File: src/rtl/cam_ctrl.sv
// Command sequencer for the CAM row array: serialises READ/WRITE/WRITE_FREE/SEARCH
// onto the shared row buses and returns one registered response per command.
module cam_ctrl #(
  parameter  int unsigned WIDTH = 32,
  parameter  int unsigned DEPTH = 8,
  localparam int unsigned IDXW  = $clog2(DEPTH)
) (
  input  logic                   clk,
  input  logic                   reset,
  input  logic                   cmd_valid_i,
  output logic                   cmd_ready_o,
  input  logic [1:0]             cmd_op_i,
  input  logic [IDXW-1:0]        cmd_index_i,
  input  logic [WIDTH-1:0]       cmd_data_i,
  output logic                   rsp_valid_o,
  input  logic                   rsp_ready_i,
  output logic [WIDTH-1:0]       rsp_data_o,
  output logic [IDXW-1:0]        rsp_index_o,
  output logic                   rsp_hit_o,
  output logic                   rsp_err_o,
  output logic [WIDTH-1:0]       row_wdata_o,
  output logic [DEPTH-1:0]       row_we_o,
  output logic                   row_search_en_o,
  output logic [WIDTH-1:0]       row_search_data_o,
  input  logic [DEPTH*WIDTH-1:0] row_rdata_i,
  input  logic [DEPTH-1:0]       row_match_i,
  input  logic [DEPTH-1:0]       row_valid_i
);

  localparam logic [1:0] OP_READ  = 2'b00;
  localparam logic [1:0] OP_WRITE = 2'b01;
  localparam logic [1:0] OP_WFREE = 2'b10;
  localparam logic [1:0] OP_SRCH  = 2'b11;

  typedef enum logic [2:0] {IDLE, WR, RD, SRCH, EVAL, RSP} state_e;

  state_e            state_q, state_d;
  logic [IDXW-1:0]   idx_q, idx_d;
  logic [WIDTH-1:0]  data_q, data_d;
  logic [WIDTH-1:0]  res_data_q, res_data_d;
  logic [IDXW-1:0]   res_idx_q, res_idx_d;
  logic              res_hit_q, res_hit_d;
  logic              res_err_q, res_err_d;

  logic              cmd_ready_q, cmd_ready_d;
  logic              rsp_valid_q, rsp_valid_d;
  logic [WIDTH-1:0]  rsp_data_q, rsp_data_d;
  logic [IDXW-1:0]   rsp_index_q, rsp_index_d;
  logic              rsp_hit_q, rsp_hit_d;
  logic              rsp_err_q, rsp_err_d;
  logic [WIDTH-1:0]  row_wdata_q, row_wdata_d;
  logic [DEPTH-1:0]  row_we_q, row_we_d;
  logic              row_search_en_q, row_search_en_d;
  logic [WIDTH-1:0]  row_search_data_q, row_search_data_d;

  logic [DEPTH-1:0]  hit_vec;
  logic              hit_found, free_found;
  logic [IDXW-1:0]   hit_idx, free_idx;
  logic [WIDTH-1:0]  rd_word, hit_word;

  assign rd_word  = row_rdata_i[idx_q*WIDTH +: WIDTH];
  assign hit_word = row_rdata_i[hit_idx*WIDTH +: WIDTH];

  // Lowest-index priority encoders: first matching valid row, first invalid row
  always_comb begin
    hit_vec    = row_match_i & row_valid_i;
    hit_found  = 1'b0;
    hit_idx    = '0;
    free_found = 1'b0;
    free_idx   = '0;
    for (int r = int'(DEPTH) - 1; r >= 0; r--) begin
      if (hit_vec[r]) begin
        hit_found = 1'b1;
        hit_idx   = IDXW'(r);
      end
      if (!row_valid_i[r]) begin
        free_found = 1'b1;
        free_idx   = IDXW'(r);
      end
    end
  end

  always_comb begin
    state_d           = state_q;
    idx_d             = idx_q;
    data_d            = data_q;
    res_data_d        = res_data_q;
    res_idx_d         = res_idx_q;
    res_hit_d         = res_hit_q;
    res_err_d         = res_err_q;
    rsp_valid_d       = rsp_valid_q;
    rsp_data_d        = rsp_data_q;
    rsp_index_d       = rsp_index_q;
    rsp_hit_d         = rsp_hit_q;
    rsp_err_d         = rsp_err_q;
    row_wdata_d       = '0;
    row_we_d          = '0;
    row_search_en_d   = 1'b0;
    row_search_data_d = '0;

    case (state_q)
      IDLE: begin
        if (cmd_valid_i && cmd_ready_q) begin
          idx_d      = cmd_index_i;
          data_d     = cmd_data_i;
          res_data_d = '0;
          res_idx_d  = cmd_index_i;
          res_hit_d  = 1'b0;
          res_err_d  = 1'b0;
          case (cmd_op_i)
            OP_READ:  state_d = RD;
            OP_WRITE: state_d = WR;
            OP_WFREE: begin
              if (free_found) begin
                idx_d     = free_idx;
                res_idx_d = free_idx;
                state_d   = WR;
              end else begin
                res_idx_d = '0;
                res_err_d = 1'b1;
                state_d   = RSP;
              end
            end
            OP_SRCH: begin
              res_idx_d = '0;
              state_d   = SRCH;
            end
            default: state_d = IDLE;
          endcase
        end
      end
      WR: begin
        row_we_d    = DEPTH'(1) << idx_q;
        row_wdata_d = data_q;
        state_d     = RSP;
      end
      RD: begin
        res_data_d = rd_word;
        res_hit_d  = row_valid_i[idx_q];
        state_d    = RSP;
      end
      SRCH: begin
        row_search_en_d   = 1'b1;
        row_search_data_d = data_q;
        state_d           = EVAL;
      end
      EVAL: begin
        row_search_en_d   = 1'b1;
        row_search_data_d = data_q;
        res_hit_d         = hit_found;
        res_idx_d         = hit_idx;
        res_data_d        = hit_found ? hit_word : '0;
        state_d           = RSP;
      end
      RSP: begin
        // Present the captured result once, then hold until the consumer takes it
        if (!rsp_valid_q) begin
          rsp_valid_d = 1'b1;
          rsp_data_d  = res_data_q;
          rsp_index_d = res_idx_q;
          rsp_hit_d   = res_hit_q;
          rsp_err_d   = res_err_q;
        end else if (rsp_ready_i) begin
          rsp_valid_d = 1'b0;
          rsp_data_d  = '0;
          rsp_index_d = '0;
          rsp_hit_d   = 1'b0;
          rsp_err_d   = 1'b0;
          state_d     = IDLE;
        end
      end
      default: state_d = IDLE;
    endcase

    cmd_ready_d = (state_d == IDLE);
  end

  always_ff @(posedge clk or negedge reset) begin
    if (!reset) begin
      state_q           <= IDLE;
      idx_q             <= '0;
      data_q            <= '0;
      res_data_q        <= '0;
      res_idx_q         <= '0;
      res_hit_q         <= 1'b0;
      res_err_q         <= 1'b0;
      cmd_ready_q       <= 1'b0;
      rsp_valid_q       <= 1'b0;
      rsp_data_q        <= '0;
      rsp_index_q       <= '0;
      rsp_hit_q         <= 1'b0;
      rsp_err_q         <= 1'b0;
      row_wdata_q       <= '0;
      row_we_q          <= '0;
      row_search_en_q   <= 1'b0;
      row_search_data_q <= '0;
    end else begin
      state_q           <= state_d;
      idx_q             <= idx_d;
      data_q            <= data_d;
      res_data_q        <= res_data_d;
      res_idx_q         <= res_idx_d;
      res_hit_q         <= res_hit_d;
      res_err_q         <= res_err_d;
      cmd_ready_q       <= cmd_ready_d;
      rsp_valid_q       <= rsp_valid_d;
      rsp_data_q        <= rsp_data_d;
      rsp_index_q       <= rsp_index_d;
      rsp_hit_q         <= rsp_hit_d;
      rsp_err_q         <= rsp_err_d;
      row_wdata_q       <= row_wdata_d;
      row_we_q          <= row_we_d;
      row_search_en_q   <= row_search_en_d;
      row_search_data_q <= row_search_data_d;
    end
  end

  assign cmd_ready_o       = cmd_ready_q;
  assign rsp_valid_o       = rsp_valid_q;
  assign rsp_data_o        = rsp_data_q;
  assign rsp_index_o       = rsp_index_q;
  assign rsp_hit_o         = rsp_hit_q;
  assign rsp_err_o         = rsp_err_q;
  assign row_wdata_o       = row_wdata_q;
  assign row_we_o          = row_we_q;
  assign row_search_en_o   = row_search_en_q;
  assign row_search_data_o = row_search_data_q;

endmodule

File: config.mk
export PLATFORM = asap7
export DESIGN_NAME = cam_ctrl
export DESIGN_NICKNAME = d
export VERILOG_FILES = /design/src/rtl/cam_ctrl.sv
export SDC_FILE = /design/constraint.sdc
export NUM_CORES = 1
export LEC_CHECK = 0
export ABC_AREA = 1
export BUFFER_PORTS_ARGS = -buffer_cell BUFx2_ASAP7_75t_R
export CORE_MARGIN = 2.5
export CORE_UTILIZATION = 45
export CORNER = BC
export CTS_CLUSTER_SIZE = 10
export DETAILED_ROUTE_END_ITERATION = 8
export PLACE_DENSITY = 0.74
export SLEW_MARGIN = 20
export SYNTH_ARGS = -nofsm -noshare
export SYNTH_HDL_FRONTEND = slang
export SYNTH_SLANG_ARGS = --single-unit
File: constraint.sdc
# times in ps, capacitances in fF
create_clock -name clk -period 240 [get_ports clk]
set_input_delay 24 -clock clk [delete_from_list [all_inputs] [get_ports clk]]
set_output_delay 24 -clock clk [all_outputs]
set_load 0.5 [all_outputs]
File: asap7_excerpts/config.mk
# Excerpt of asap7/config.mk
# A value set with ?= is a default, which the design's own settings replace.
export DONT_USE_CELLS          = *x1p*_ASAP7* *xp*_ASAP7*
export DONT_USE_CELLS          += SDF* ICG*
export MIN_ROUTING_LAYER       ?= M2
export MIN_CLK_ROUTING_LAYER   ?= M4
export MAX_ROUTING_LAYER       ?= M7
File: asap7_excerpts/tech.lef
# Excerpt of asap7/lef/asap7_tech_1x_201209.lef
LAYER M1
  TYPE ROUTING ;
  DIRECTION VERTICAL ;
  PITCH 0.036 ;
  WIDTH 0.018 ;
END M1
LAYER M2
  TYPE ROUTING ;
  DIRECTION HORIZONTAL ;
  WIDTH 0.018 ;
  PITCH 0.045 0.036 ;
END M2
LAYER M3
  TYPE ROUTING ;
  DIRECTION VERTICAL ;
  PITCH 0.036 ;
  WIDTH 0.018 ;
END M3
LAYER M4
  TYPE ROUTING ;
  DIRECTION HORIZONTAL ;
  PITCH 0.048 ;
  WIDTH 0.024 ;
END M4
LAYER M5
  TYPE ROUTING ;
  DIRECTION VERTICAL ;
  PITCH 0.048 ;
  WIDTH 0.024 ;
END M5
LAYER M6
  TYPE ROUTING ;
  DIRECTION HORIZONTAL ;
  PITCH 0.064 ;
  WIDTH 0.032 ;
END M6
LAYER M7
  TYPE ROUTING ;
  DIRECTION VERTICAL ;
  PITCH 0.064 ;
  WIDTH 0.032 ;
  TYPE ROUTING ;
  DIRECTION VERTICAL ;
END M7
# Excerpt of asap7/lef/asap7sc7p5t_28_R_1x_220121a.lef
SITE asap7sc7p5t
  CLASS CORE ;
  SIZE 0.054 BY 0.270 ;
END asap7sc7p5t
File: asap7_excerpts/setRC.tcl
# Excerpt of asap7/setRC.tcl
# kohm/um and fF/um, for estimates until the routed wires are extracted.
set_layer_rc -layer M2 -resistance 4.62311E-02 -capacitance 1.84542E-01
set_layer_rc -layer M3 -resistance 3.63251E-02 -capacitance 1.53955E-01
set_layer_rc -layer M4 -resistance 2.03083E-02 -capacitance 1.89434E-01
set_layer_rc -layer M5 -resistance 1.93005E-02 -capacitance 1.71593E-01
set_layer_rc -layer M6 -resistance 1.18619E-02 -capacitance 1.76146E-01
set_layer_rc -layer M7 -resistance 1.25311E-02 -capacitance 1.47030E-01
set_wire_rc -signal -resistance 3.23151E-02 -capacitance 1.73323E-01
set_wire_rc -clock -resistance 5.13971E-02 -capacitance 1.44549E-01
File: asap7_excerpts/cells.lib
/* Parts of the Liberty data used for synthesis and timing (excerpt, values as in the source). It
   holds, for a selection of cell families, the type with the most instances after synthesis (run
   1). Some cells of the worst setup path after synthesis (run 1) are included. Some of that path's
   arcs have their delay table, in full. All files have the units and conditions of the first. Other
   cells, attributes and tables are omitted. */
/* asap7/lib/NLDM/asap7sc7p5t_AO_RVT_FF_nldm_211120.lib.gz */
library (asap7sc7p5t_AO_RVT_FF_nldm_211120) {
  delay_model : table_lookup;
  capacitive_load_unit (1,ff);
  leakage_power_unit : "1pW";
  time_unit : "1ps";
  voltage_unit : "1V";
  input_threshold_pct_fall : 50;
  input_threshold_pct_rise : 50;
  nom_temperature : 0;
  nom_voltage : 0.77;
  output_threshold_pct_fall : 50;
  output_threshold_pct_rise : 50;
  slew_lower_threshold_pct_fall : 10;
  slew_lower_threshold_pct_rise : 10;
  slew_upper_threshold_pct_fall : 90;
  slew_upper_threshold_pct_rise : 90;
  operating_conditions (PVT_0P77V_0C) {
    process : 1;
    temperature : 0;
    voltage : 0.77;
  }
  lu_table_template (delay_template_7x7_x1) {
    variable_1 : input_net_transition;
    variable_2 : total_output_net_capacitance;
  }
  cell (AO21x1_ASAP7_75t_R) {
    area : 0.08748;
    leakage_power () {
      value : 82.0151;
    }
    pin (Y) {
      direction : output;
      function : "(A1 * A2) + (B)";
      max_capacitance : 46.08;
    }
    pin (A1) {
      direction : input;
      capacitance : 0.620008;
    }
    pin (A2) {
      direction : input;
      capacitance : 0.634173;
    }
    pin (B) {
      direction : input;
      capacitance : 0.634463;
    }
  }
  cell (AOI21x1_ASAP7_75t_R) {
    area : 0.11664;
    pin (Y) {
      direction : output;
      function : "(!A1 * !B) + (!A2 * !B)";
      max_capacitance : 23.04;
      timing () {
        related_pin : "A2";
        timing_sense : negative_unate;
        timing_type : combinational;
        cell_rise (delay_template_7x7_x1) {
          index_1 ("5, 10, 20, 40, 80, 160, 320");
          index_2 ("0.36, 0.72, 1.44, 2.88, 5.76, 11.52, 23.04");
          values ( \
            "6.61904, 7.57595, 9.43794, 13.1391, 20.4504, 35.0378, 64.2007", \
            "7.76555, 8.77546, 10.6628, 14.3608, 21.6687, 36.3202, 65.4578", \
            "9.39493, 10.5845, 12.7651, 16.7629, 24.143, 38.7732, 67.8957", \
            "11.7534, 13.1869, 15.8286, 20.4805, 28.7235, 43.594, 72.5818", \
            "15.2158, 17.0023, 20.3459, 26.1667, 36.0269, 52.7429, 82.5106", \
            "20.6427, 22.9044, 27.1395, 34.3163, 46.5634, 66.3428, 100.886", \
            "29.273, 32.1719, 37.6842, 47.0505, 62.379, 87.3435, 128.041" \
          );
        }
      }
    }
    pin (A1) {
      direction : input;
      capacitance : 1.23979;
    }
    pin (A2) {
      direction : input;
      capacitance : 1.08977;
    }
    pin (B) {
      direction : input;
      capacitance : 1.24162;
    }
  }
}
/* asap7/lib/NLDM/asap7sc7p5t_INVBUF_RVT_FF_nldm_220122.lib.gz */
library (asap7sc7p5t_INVBUF_RVT_FF_nldm_211120) {
  lu_table_template (delay_template_7x7_x1) {
    variable_1 : input_net_transition;
    variable_2 : total_output_net_capacitance;
  }
  cell (INVx1_ASAP7_75t_R) {
    area : 0.04374;
    leakage_power () {
      value : 32.6162;
    }
    pin (Y) {
      direction : output;
      function : "!A";
      max_capacitance : 46.08;
      timing () {
        related_pin : "A";
        timing_sense : negative_unate;
        timing_type : combinational;
        cell_rise (delay_template_7x7_x1) {
          index_1 ("5, 10, 20, 40, 80, 160, 320");
          index_2 ("0.72, 1.44, 2.88, 5.76, 11.52, 23.04, 46.08");
          values ( \
            "5.14806, 7.10554, 10.9386, 18.4988, 33.611, 63.8098, 124.057", \
            "6.61307, 8.77241, 12.5882, 20.1878, 35.2695, 65.3812, 125.717", \
            "8.68634, 11.5546, 16.0743, 23.6779, 38.7117, 68.7532, 129.057", \
            "11.5826, 15.3862, 21.4407, 30.6086, 45.8807, 76.0423, 136.01", \
            "15.5679, 20.7902, 28.861, 41.2033, 59.6935, 89.9615, 149.886", \
            "21.3729, 28.3053, 39.0587, 55.8996, 80.5968, 117.616, 178.899", \
            "30.1036, 39.2435, 53.6985, 75.924, 109.691, 159.007, 233.942" \
          );
        }
      }
    }
    pin (A) {
      direction : input;
      capacitance : 0.683716;
    }
  }
}
/* asap7/lib/NLDM/asap7sc7p5t_SIMPLE_RVT_FF_nldm_211120.lib.gz */
library (asap7sc7p5t_SIMPLE_RVT_FF_nldm_250407) {
  cell (NAND2x1_ASAP7_75t_R) {
    area : 0.08748;
    cell_leakage_power : 73.0228;
    leakage_power () {
      value : 73.0228;
    }
    pin (Y) {
      direction : output;
      function : "(!A) + (!B)";
      max_capacitance : 46.08;
    }
    pin (A) {
      direction : input;
      capacitance : 1.07898;
    }
    pin (B) {
      direction : input;
      capacitance : 1.08055;
    }
  }
}
/* asap7/lib/NLDM/asap7sc7p5t_SEQ_RVT_FF_nldm_220123.lib */
library (asap7sc7p5t_SEQ_RVT_FF_nldm_220123) {
  cell (DFFASRHQNx1_ASAP7_75t_R) {
    area : 0.37908;
    leakage_power () {
      value : 190.671;
    }
    pin (QN) {
      direction : output;
      function : "IQN";
      max_capacitance : 46.08;
    }
    pin (CLK) {
      direction : input;
      capacitance : 0.503152;
    }
    pin (D) {
      direction : input;
      capacitance : 0.623429;
    }
    pin (RESETN) {
      direction : input;
      capacitance : 0.802909;
    }
    pin (SETN) {
      direction : input;
      capacitance : 1.16446;
    }
    ff (IQN,IQNN) {
      clear : "!SETN";
      clocked_on : "CLK";
      next_state : "!D";
      preset : "!RESETN";
    }
  }
}
# --- Cells and area after synthesis (run 1), for the excerpt's cell types ---
synth_cell_usage:
  columns: ["cell_type", "n", "area_um2"]
  rows:
  - ["NAND2x1", 277, 24.232]
  - ["INVx1", 246, 10.760]
  - ["DFFASRHQNx1", 187, 70.888]
  - ["AO21x1", 154, 13.472]
  - ["AOI21x1", 109, 12.714]
  - ["types not in the excerpt (22)", 594, 63.846]
  - ["total", 1567, 195.911]

# --- Cell delays on the worst setup path before layout (run 1) ---
# No wires, ideal clock.
synth_path_start:
  path_kind: "register -> register"
  launch_clk_at_ps: 0.0
synth_arcs:
  columns: ["cell_type", "arc", "edges", "input_slew_ps", "fanout", "output_load_fF", "cell_delay_ps"]
  rows:
  - ["DFFASRHQNx1", "CLK->QN", "rise->fall", 0.0, 5, 3.17, 46.2]
  - ["INVx1", "A->Y", "fall->rise", 28.2, 3, 1.87, 14.7]
  - ["AND3x1", "A->Y", "rise->rise", 18.2, 4, 3.00, 26.8]
  - ["INVx1", "A->Y", "rise->fall", 22.5, 6, 3.41, 16.2]
  - ["AO21x1", "B->Y", "fall->fall", 21.1, 1, 0.58, 17.9]
  - ["BUFx2", "A->Y", "fall->fall", 6.8, 6, 5.68, 19.9]
  - ["BUFx2", "A->Y", "fall->fall", 17.1, 10, 11.73, 30.4]
  - ["AOI21x1", "B->Y", "fall->rise", 31.7, 1, 1.38, 15.9]
  - ["OAI21x1", "B->Y", "rise->fall", 19.3, 1, 1.09, 10.6]
  - ["AOI21x1", "A2->Y", "fall->rise", 13.3, 1, 0.62, 9.1]
synth_path_end:
  arrival_time_ps: 207.7
  required_ps: 225.0
  path_slack_ps: 17.3

==> run metrics, run 1 <==
Primary FF master, synth=DFFASRHQNx1; CTS root buffer=BUFx4; clock skew=9.18 ps; worst-path cell chain=INVx1 -> AND3x1 -> BUFx5 -> OA21x2 -> OAI21x1 -> BUFx2 -> NAND3x1 -> BUFx2; Placer Congestion=between 0.5 and 0.6; CP Max Fanout=28; final WL=6630 um; Vias=18200; Area Growth Syn to Fin=36.0%; PwrDens=roughly 25000 nW/um^2; final setup violating endpoints=0; clock share of power=14.3%; internal power=3.98 mW; Unique masters post-synth=27; Finished Cell Area=between 200 and 300 um^2; WHS Path Cells=5; worst vdd ir=11900 uV; Die Ht=25.9 um; Comb power frac=58.2%; Reg-to-Reg Start=state_q[1]; routed len/inst=2.55 um; row count=76; CORE AREA=427 um^2; CP bufs+invs=4; Final period util=98.4%; detailed router's first-iteration violation count=413; Max H-tree Level=4; CTS tree=built; M4 WL=approximately 1200 um; Crit Reg-Reg Endpoint=res_data_q[2]; worst-case reg-to-reg path depth=8; Fin. Hold Viols=0; Final Max Tran Viols=0; Relative slew margins=about 57%; Worst Hold Launch=cmd_data_i[0]; clock sink total=187; share of flip-flops with an asynchronous set or reset=100%; Most Frequent Cell on Critical Path=BUFx2; post-synthesis instance total=1567; most common library cells after synthesis=277 x NAND2x1, 246 x INVx1, 187 x DFFASRHQNx1; share of cells above drive strength 1=a little under two fifths; Tot Pwr=6.78 mW; crit path capture type=register; DRT Pass-1 Iters=4; outcome=finished, final reports clean; placed cell areas=239 um^2; WS Path Type=register to register; gr ovfl total=0; Die Span X=25.9 um; crit path DAT=approximately 290 ps; vias in the first global route=16600; Initial Util=45.9%; GRT Util Overall=11.5%; HP Class=primary input to register; DRC=0; Antenna diodes=0; pin count of the biggest net entering global routing=59; Net Sw Frac=41.4%; #FFs+latches synth=187; layout net count=2752; post-route minimum period=~240 ps; top cell type's share of synthesized area=a little over a third; TritonCTS Buffers=17; Post-DP HPWL=5140 um; RSZ-0062 raised after global routing=false; Setup TNS Final=0 ps; required time of the worst setup path=290 ps; worst-case clock buffer depth=2; f_max=~4.2 GHz; yosys synthesis warning count=1; Routed M2 length=between 2000 and 2500 um; WHS Endpoint=data_q[0]; first-pass GRT wire length=9670 um; Leak=between 100 and 150 nW; Ports=roughly 430; die area=around 670 um^2; area of the mapped netlist=196 um^2; Sw Pwr=2.81 mW; max cap viols=0; # port buffers=424; CP max-delay cell=DFFASRHQNx1; cell taking the most area after synthesis=DFFASRHQNx1; most area-consuming cells after synthesis=DFFASRHQNx1 36%, NAND2x1 12%, AO22x1 8.2%, AO21x1 6.9%, AOI21x1 6.5%; routed vias/inst=~7; clock-pin slew on the worst setup and hold paths=16 ps; Post-DRT Antenna Nets=0; sequential cell area fraction in the yosys report=36.2%; slowest stage delay, CP=approximately 54 ps; DR WL M3=between 2000 and 3000 um; Reg power frac=27.6%; most numerous cell in the Yosys netlist=NAND2x1; R2R Setup Slk=4 ps; Worst-Skew Late Latency=70 ps; CP delay by family, top=buffers and inverters; startpoint types=register; worst-margin pin slew=138 ps; Synth Area per Inst=~0.13 um^2
==> registers in the layout, summed over array words and instances (netlist names) <==
name / flops
cmd_ready_o: 1
data_q: 32
idx_q: 3
res_data_q: 32
res_err_q: 1
res_hit_q: 1
res_idx_q: 3
row_search_data_o: 32
row_search_en_o: 1
row_wdata_o: 32
row_we_o: 8
rsp_data_o: 32
rsp_err_o: 1
rsp_hit_o: 1
rsp_index_o: 3
rsp_valid_o: 1
state_q: 3
==> logic make-up after synthesis <==
| group | Yosys count | share of synthesized area, % |
|---|---|---|
| flops | 187 | 36.2 |
| other cells | 1 | 0.0223 |
| compound gates | 554 | 32.1 |
| buf+inv | 365 | 10.1 |
| simple gates | 460 | 21.5 |
==> layout by cell type (no fill, tap or decap), types with 2 or more instances in the layout <==
cell type,count
BUFx3,49
OA211x2,5
BUFx6f,29
TIEHIx1,187
AND4x1,4
INVx4,2
INVx2,2
NAND3x1,26
OAI21x1,73
BUFx2,702
DFFASRHQNx1,187
CKINVDCx5p33,3
OAI22x1,2
INVx5,5
AND2x2,61
AOI221x1,2
INVx1,245
AO221x1,45
AND3x1,47
BUFx10,17
AOI22x1,2
AOI21x1,109
NAND2x1,277
OA21x2,39
NOR2x1,41
BUFx4,2
AO22x1,121
CKINVDCx6p67,3
AO21x1,153
INVx3,2
==> final cells by class <==
type                    instances  area, um^2
inverters                     248        10.9
well taps                     152        4.43
fillers                      2220         160
clock buffers                  18        3.54
flip-flops and latches        187        70.9
repair buffers                784        60.4
multi-input cells            1014         105
clock inverters                14        2.77
tie cells                     187        8.18
==> how the worst max path moves through the flow <==
stage	start	depth (start not counted)	to
2_1_floorplan	state_q[2]	9	res_data_q[26]
3_3_place_gp	row_valid_i[6]	13	res_data_q[3]
4_1_cts	state_q[2]	10	res_data_q[30]
6_report	state_q[1]	8	res_data_q[2]
3_5_place_dp	row_valid_i[6]	13	res_data_q[8]
5_1_grt	state_q[2]	10	res_data_q[28]
==> what timing repair did <==
action                     in CTS  in global routing
setup endpoints to repair       0                 19
hold buffers                  255                 24
resized for setup               0                  8
setup buffers                   0                  2
hold endpoints to repair      217                 23
==> worst register-to-register path, delay by kind of cell (launching register included) <==
kind | cells | stage delay (ps)
buffers and inverters | 4 | 87
AO/OA/AOI/OAI | 2 | 37
flip-flops | 1 | 54
AND/OR/NAND/NOR | 2 | 39
==> stage by stage <==
step | cells | util [%] | worst slack, ps | hold slack, ps
after floorplan | 1753 | - | 17.3 | 7.10
after global placement | 2291 | 56.1 | 1.26 | 33.8
after detailed placement | 2291 | 56.1 | 2.37 | 33.8
after CTS | 2578 | 61.9 | 1.99 | 0.105
after global routing | 2604 | 62.4 | 1.11 | 0.0226
final | 2604 | 62.4 | 3.90 | 1.41
==> layer usage <==
layer	track usage, %	up-vias
M7	0	-
M6	0	0
M5	4.61	2
M4	7.09	298
M3	21.5	1595
M2	23.6	9550
M1	-	6766
==> power by group through the flow <==
stage	clock [mW]	combinational, mW	sequential [mW]
4_1_cts	0.972	3.90	1.87
3_5_place_dp	0	3.62	1.90
3_3_place_gp	0	3.59	1.89
2_1_floorplan	0	2.77	1.86
5_1_grt	1.01	4.13	1.89
6_report	0.968	3.94	1.87
(Power assumes the default switching activity.)
==> run 2: changes to the inputs <==
==> constraint.sdc (replaced) <==
# times in ps, capacitances in fF
create_clock -name clk -period 240 [get_ports clk]
set_input_delay 36 -clock clk [delete_from_list [all_inputs] [get_ports clk]]
set_output_delay 36 -clock clk [all_outputs]
set_load 0.5 [all_outputs]
==> run 2 against run 1 <==
Register-to-register slack gained 5 ps. Flip-flop and latch count is the same. Non-clock buffer count shrank 193. Critical path depth is the same. Core utilization shrank 3.5 points. Combinational power shrank 7.4%. Design area shrank 5.6%. Global-route usage shrank 0.35 points. Via count shrank 6.2%.
==> run metrics, run 2 (same netlist as run 1, synthesis figures left out) <==
final setup violating endpoints=0; Reg-to-Reg Start=state_q[2]; post-CTS setup buffer count=0; outcome=finished, final reports clean; Resize count post-CTS=0; CTS root buffer=BUFx4; Worst Hold Launch=row_rdata_i[176]; detailed router's first-iteration violation count=475; clock share of power=14.6%; worst vdd ir=9570 uV; startpoint types=register; worst-margin pin slew=118 ps; Max H-tree Level=4; first-pass GRT wire length=9330 um; gr ovfl total=0; Placer Congestion=0.588; # port buffers=~420; vias in the first global route=15700; Die Ht=25.9 um; die area=669 um^2; TritonCTS Buffers=17; WHS Path Cells=4; Crit Reg-Reg Endpoint=res_data_q[27]; top routing layer used=M7; FF/Latch Area=70.9 um^2; M4 WL=1160 um; Setup WS post-layout=8.92 ps; clock-pin slew on the worst setup and hold paths=16 ps; clock sink total=187; layout net count=roughly 2600; Reg power frac=28.9%; crit path capture type=register; Final Max Tran Viols=0; routed vias/inst=7.08; WHS Endpoint=res_data_q[16]; Worst-Skew Late Latency=slightly below 70 ps; most frequent cells in the layout=504 x BUFx2, 277 x NAND2x1, 245 x INVx1; Hold Buf Count CTS=55; Sw Pwr=2.70 mW; HP Class=primary input to register; Routed M2 length=2060 um; final WL=6400 um; Ports=425; Final period util=between 90% and 100%; Final Util=around 59%; pin count of the biggest net entering global routing=between 40 and 50; Net Sw Frac=41.8%; f_max=4.33 GHz; final instance count without filler cells=~2400; R2R Setup Slk=9 ps; PwrDens=25700 nW/um^2; worst-case reg-to-reg path depth=8; Fin. Hold Viols=0; DRC=0; share of cells above drive strength 1=32.5%; post-route minimum period=between 200 and 250 ps; Placed Instances=2299; Die Span X=around 26 um; DRT Pass-1 Iters=6; worst-case clock buffer depth=2; Vias=17100; Area Growth Syn to Fin=28.4%; Comb power frac=56.5%; leading cell type in the layout, fill and taps excluded=BUFx2; GRT Util Overall=11.1%; max cap viols=0; internal power=~3.8 mW; WS Path Type=register to register; CTS tree=built; Tot Pwr=6.46 mW; Antenna diodes=0; crit path DAT=280 ps; Post-DP HPWL=between 5000 and 6000 um; CORE AREA=around 430 um^2; CP Max Fanout=15; Leak=123 nW; Setup TNS Final=0 ps; clock skew=9.34 ps; routed len/inst=~2.7 um; Relative slew margins=63.0%; area occupied by multi-input gates=between 100 and 150 um^2; required time of the worst setup path=about 290 ps; filler cell count=2248; DR WL M3=roughly 2700 um; RSZ-0062 raised after global routing=false; Post-DRT Antenna Nets=0; row count=76; Initial Util=45.9%; pre-CTS WS=-8.91 ps
-- run 2: cell count changes in the layout (fill, tap and decap cells not counted), moves of 2 or more --
cell and change:
BUFx2 -198, BUFx6f +3, CKINVDCx5p33 -2, CKINVDCx6p67 -2, BUFx3 +5, INVx5 +2
-- run 2: routing by layer --
| layer | track usage [%] | up-vias |
|---|---|---|
| M1 | - | 6380 |
| M2 | 23.0 | 8959 |
| M3 | 20.1 | 1449 |
| M4 | 7.33 | 280 |
| M5 | 4.83 | 6 |
| M6 | 0.00897 | 2 |
| M7 | 0.0999 | - |
-- run 2: power groups by stage --
stage | clock network [mW] | registers (mW) | logic (mW)
floorplan | 0 | 1.86 | 2.77
CTS | 0.945 | 1.87 | 3.66
global route | 0.983 | 1.89 | 3.84
finish | 0.943 | 1.87 | 3.65
detailed placement | 0 | 1.89 | 3.63
global placement | 0 | 1.89 | 3.60
-- run 2: worst max path at each step --
| stage | from | endpoint | slack [ps] | depth (start not counted) |
|---|---|---|---|---|
| 3_5_place_dp | row_valid_i[2] | res_data_q[27] | -9 | 14 |
| 3_3_place_gp | row_valid_i[2] | res_data_q[22] | -9 | 14 |
| 5_1_grt | state_q[2] | res_data_q[27] | 3 | 8 |
| 6_report | state_q[2] | res_data_q[27] | 9 | 8 |
| 2_1_floorplan | state_q[2] | res_data_q[26] | 17 | 9 |
| 4_1_cts | idx_q[1] | res_data_q[3] | 12 | 7 |
-- run 2: final cells by class --
| type | instances | area share (%) |
|---|---|---|
| Tie cell | 187 | 3.25 |
| Clock inverter | 13 | 0.678 |
| Timing Repair Buffer | 591 | 18.5 |
| Sequential cell | 187 | 28.2 |
| Clock buffer | 19 | 1.44 |
| Inverter | 248 | 4.34 |
| Multi-Input combinational cell | 1014 | 41.8 |
| Tap cell | 152 | 1.76 |
-- run 2: worst max-delay path, stage by stage (launching register included) --
cell	delay, ps
DFFASRHQNx1	44
INVx1	14
AND3x1	28
INVx1	21
AO21x1	30
BUFx6f	23
AOI21x1	18
OAI21x1	11
AOI21x1	10
-- run 2: stage by stage --
stage | area [um^2] | hold WS, ps
6_report | 252 | 2.51
2_1_floorplan | 204 | 19.1
5_1_grt | 252 | 0.0624
4_1_cts | 250 | 0.112
3_3_place_gp | 240 | 39.4
3_5_place_dp | 240 | 39.5
==> run 3: changes to the inputs <==
--- a/config.mk
+++ b/config.mk
@@ -12,8 +12,8 @@
 export CORNER = BC
 export CTS_CLUSTER_SIZE = 10
 export DETAILED_ROUTE_END_ITERATION = 8
+export GPL_TIMING_DRIVEN = 0
 export PLACE_DENSITY = 0.74
-export SLEW_MARGIN = 20
 export SYNTH_ARGS = -nofsm -noshare
 export SYNTH_HDL_FRONTEND = slang
 export SYNTH_SLANG_ARGS = --single-unit
==> run 3 against run 2 <==
First-iteration DRC count down 20%. Die area did not move. Largest cell class unchanged. Routed wire length increased by 12%. Critical path depth is 1 higher. Power rose by 2.2%. Maximum frequency fell by 2.4%.
==> run metrics, run 3 (same netlist as run 1, synthesis figures left out) <==
post-route minimum period=between 200 and 250 ps; DRT Pass-1 Iters=7; gr ovfl total=0; detailed router's first-iteration violation count=between 300 and 400; clock sink total=187; Worst-Skew Late Latency=around 67 ps; pre-CTS WS=-36.9 ps; Initial Util=45.9%; Post-DRT Antenna Nets=0; layout net count=2580; Relative slew margins=40.3%; Area Growth Syn to Fin=28.6%; Final Max Tran Viols=0; required time of the worst setup path=between 200 and 300 ps; final WL=between 7000 and 8000 um; routed vias/inst=7.28; final hold slack=3.13 ps; # port buffers=424; crit path capture type=register; routed len/inst=2.94 um; worst-margin pin slew=around 190 ps; filler cell count=2383; vias in the first global route=15900; Ports=approximately 430; Max H-tree Level=4; Setup TNS Final=0 ps; Die Ht=25.9 um; Post-DP HPWL=a little under 6000 um; TritonCTS Buffers=17; f_max=4.23 GHz; Tot Pwr=approximately 6.6 mW; R2R Setup Slk=3 ps; crit path DAT=286 ps; PwrDens=26200 nW/um^2; share of cells above drive strength 1=between 30% and 40%; FF/Latch Area=70.9 um^2; worst-case clock buffer depth=2; final setup violating endpoints=0; row count=76; max cap viols=0; Placer Congestion=0.627; Crit Reg-Reg Endpoint=res_data_q[18]; Reg-to-Reg Start=state_q[2]; HP Class=primary input to register; Fin. Hold Viols=0; DRC=0; pin count of the biggest net entering global routing=78; Setup crit end=res_data_q[18]; Finished Cell Area=252 um^2; CTS tree=built; WS Path Type=register to register; placed cell areas=240 um^2; worst vdd ir=10800 uV; startpoint types=register; GRT Util Overall=12.5%; Setup WS post-layout=about 3.3 ps; clock-pin slew on the worst setup and hold paths=14 ps; area occupied by multi-input gates=approximately 110 um^2; outcome=finished, final reports clean; first-pass GRT wire length=10200 um; worst-case reg-to-reg path depth=9; leading cell type in the layout, fill and taps excluded=BUFx2; CTS root buffer=BUFx4; die area=669 um^2; final instance count without filler cells=2432; CORE AREA=427 um^2; Antenna diodes=0; CP Max Fanout=10; Final Util=59.0%; Placed Instances=2331; Final period util=roughly 99%; Worst setup startpoint=state_q[2]; clock skew=between 6 and 7 ps; most frequent cells in the layout=587 x BUFx2, 277 x NAND2x1, 245 x INVx1; Leak=approximately 120 nW; Die Span X=25.9 um; Vias=between 15000 and 20000
## run 3: changes by cell type in the layout (fill, tap and decap cells not counted), sizes merged
cell | previous run | this run
INV | 259 | 255
BUF | 610 | 630
CKINVDC | 2 | 7
## run 3: worst min path at each step
stage / slack (ps) / to / cells past startpoint / from
after floorplan: 19 / cmd_ready_o / 0 / reset
after global routing: 0.08 / data_q[22] / 4 / cmd_data_i[22]
final: 3 / rsp_valid_o / 4 / rsp_ready_i
after global placement: 39 / row_search_data_o[10] / 1 / data_q[10]
after detailed placement: 40 / row_search_data_o[27] / 1 / data_q[27]
after CTS: 0.1 / data_q[23] / 4 / cmd_data_i[23]
## run 3: power breakdown
part / switching (mW) / total (mW) / leakage [nW] / internal [mW]
clock: 0.494 / 0.964 / 4.61 / 0.470
combinational: 2.12 / 3.78 / 96.0 / 1.66
sequential: 0.212 / 1.86 / 20.3 / 1.65
total: 2.82 / 6.60 / 121 / 3.78
## run 3: layout make-up
type                    instances  area share [%]
plain buffers                 117            3.63
clock buffers                  18            1.43
clock inverters                14            1.16
inverters                     248            4.32
multi-input cells            1014            41.8
flip-flops and latches        187            28.1
well taps                     152            1.76
tie cells                     187            3.25
repair buffers                495            14.5
## run 3: routing by layer
metal | routed length [um] | track usage (%)
M7 | 0 | 0
M6 | 2 | 0
M5 | 486 | 5.37
M4 | 1320 | 7.15
M3 | 3140 | 23.4
M2 | 2190 | 25.6
## run 3: timing repair
item | 4_1_cts | 5_1_grt
setup endpoints to repair | 26 | 30
gates resized for setup | 4 | 6
hold buffers | 56 | 12
setup buffers | 0 | 1
endpoints found under the hold margin | 101 | 12
## run 3: critical path, stage by stage (launching register included)
cell and delay (ps):
DFFASRHQNx1 51, INVx1 16, AND3x2 29, INVx2 12, AO21x1 18, BUFx2 25, BUFx6f 23, AOI21x1 16
OAI21x1 12, AOI21x1 10
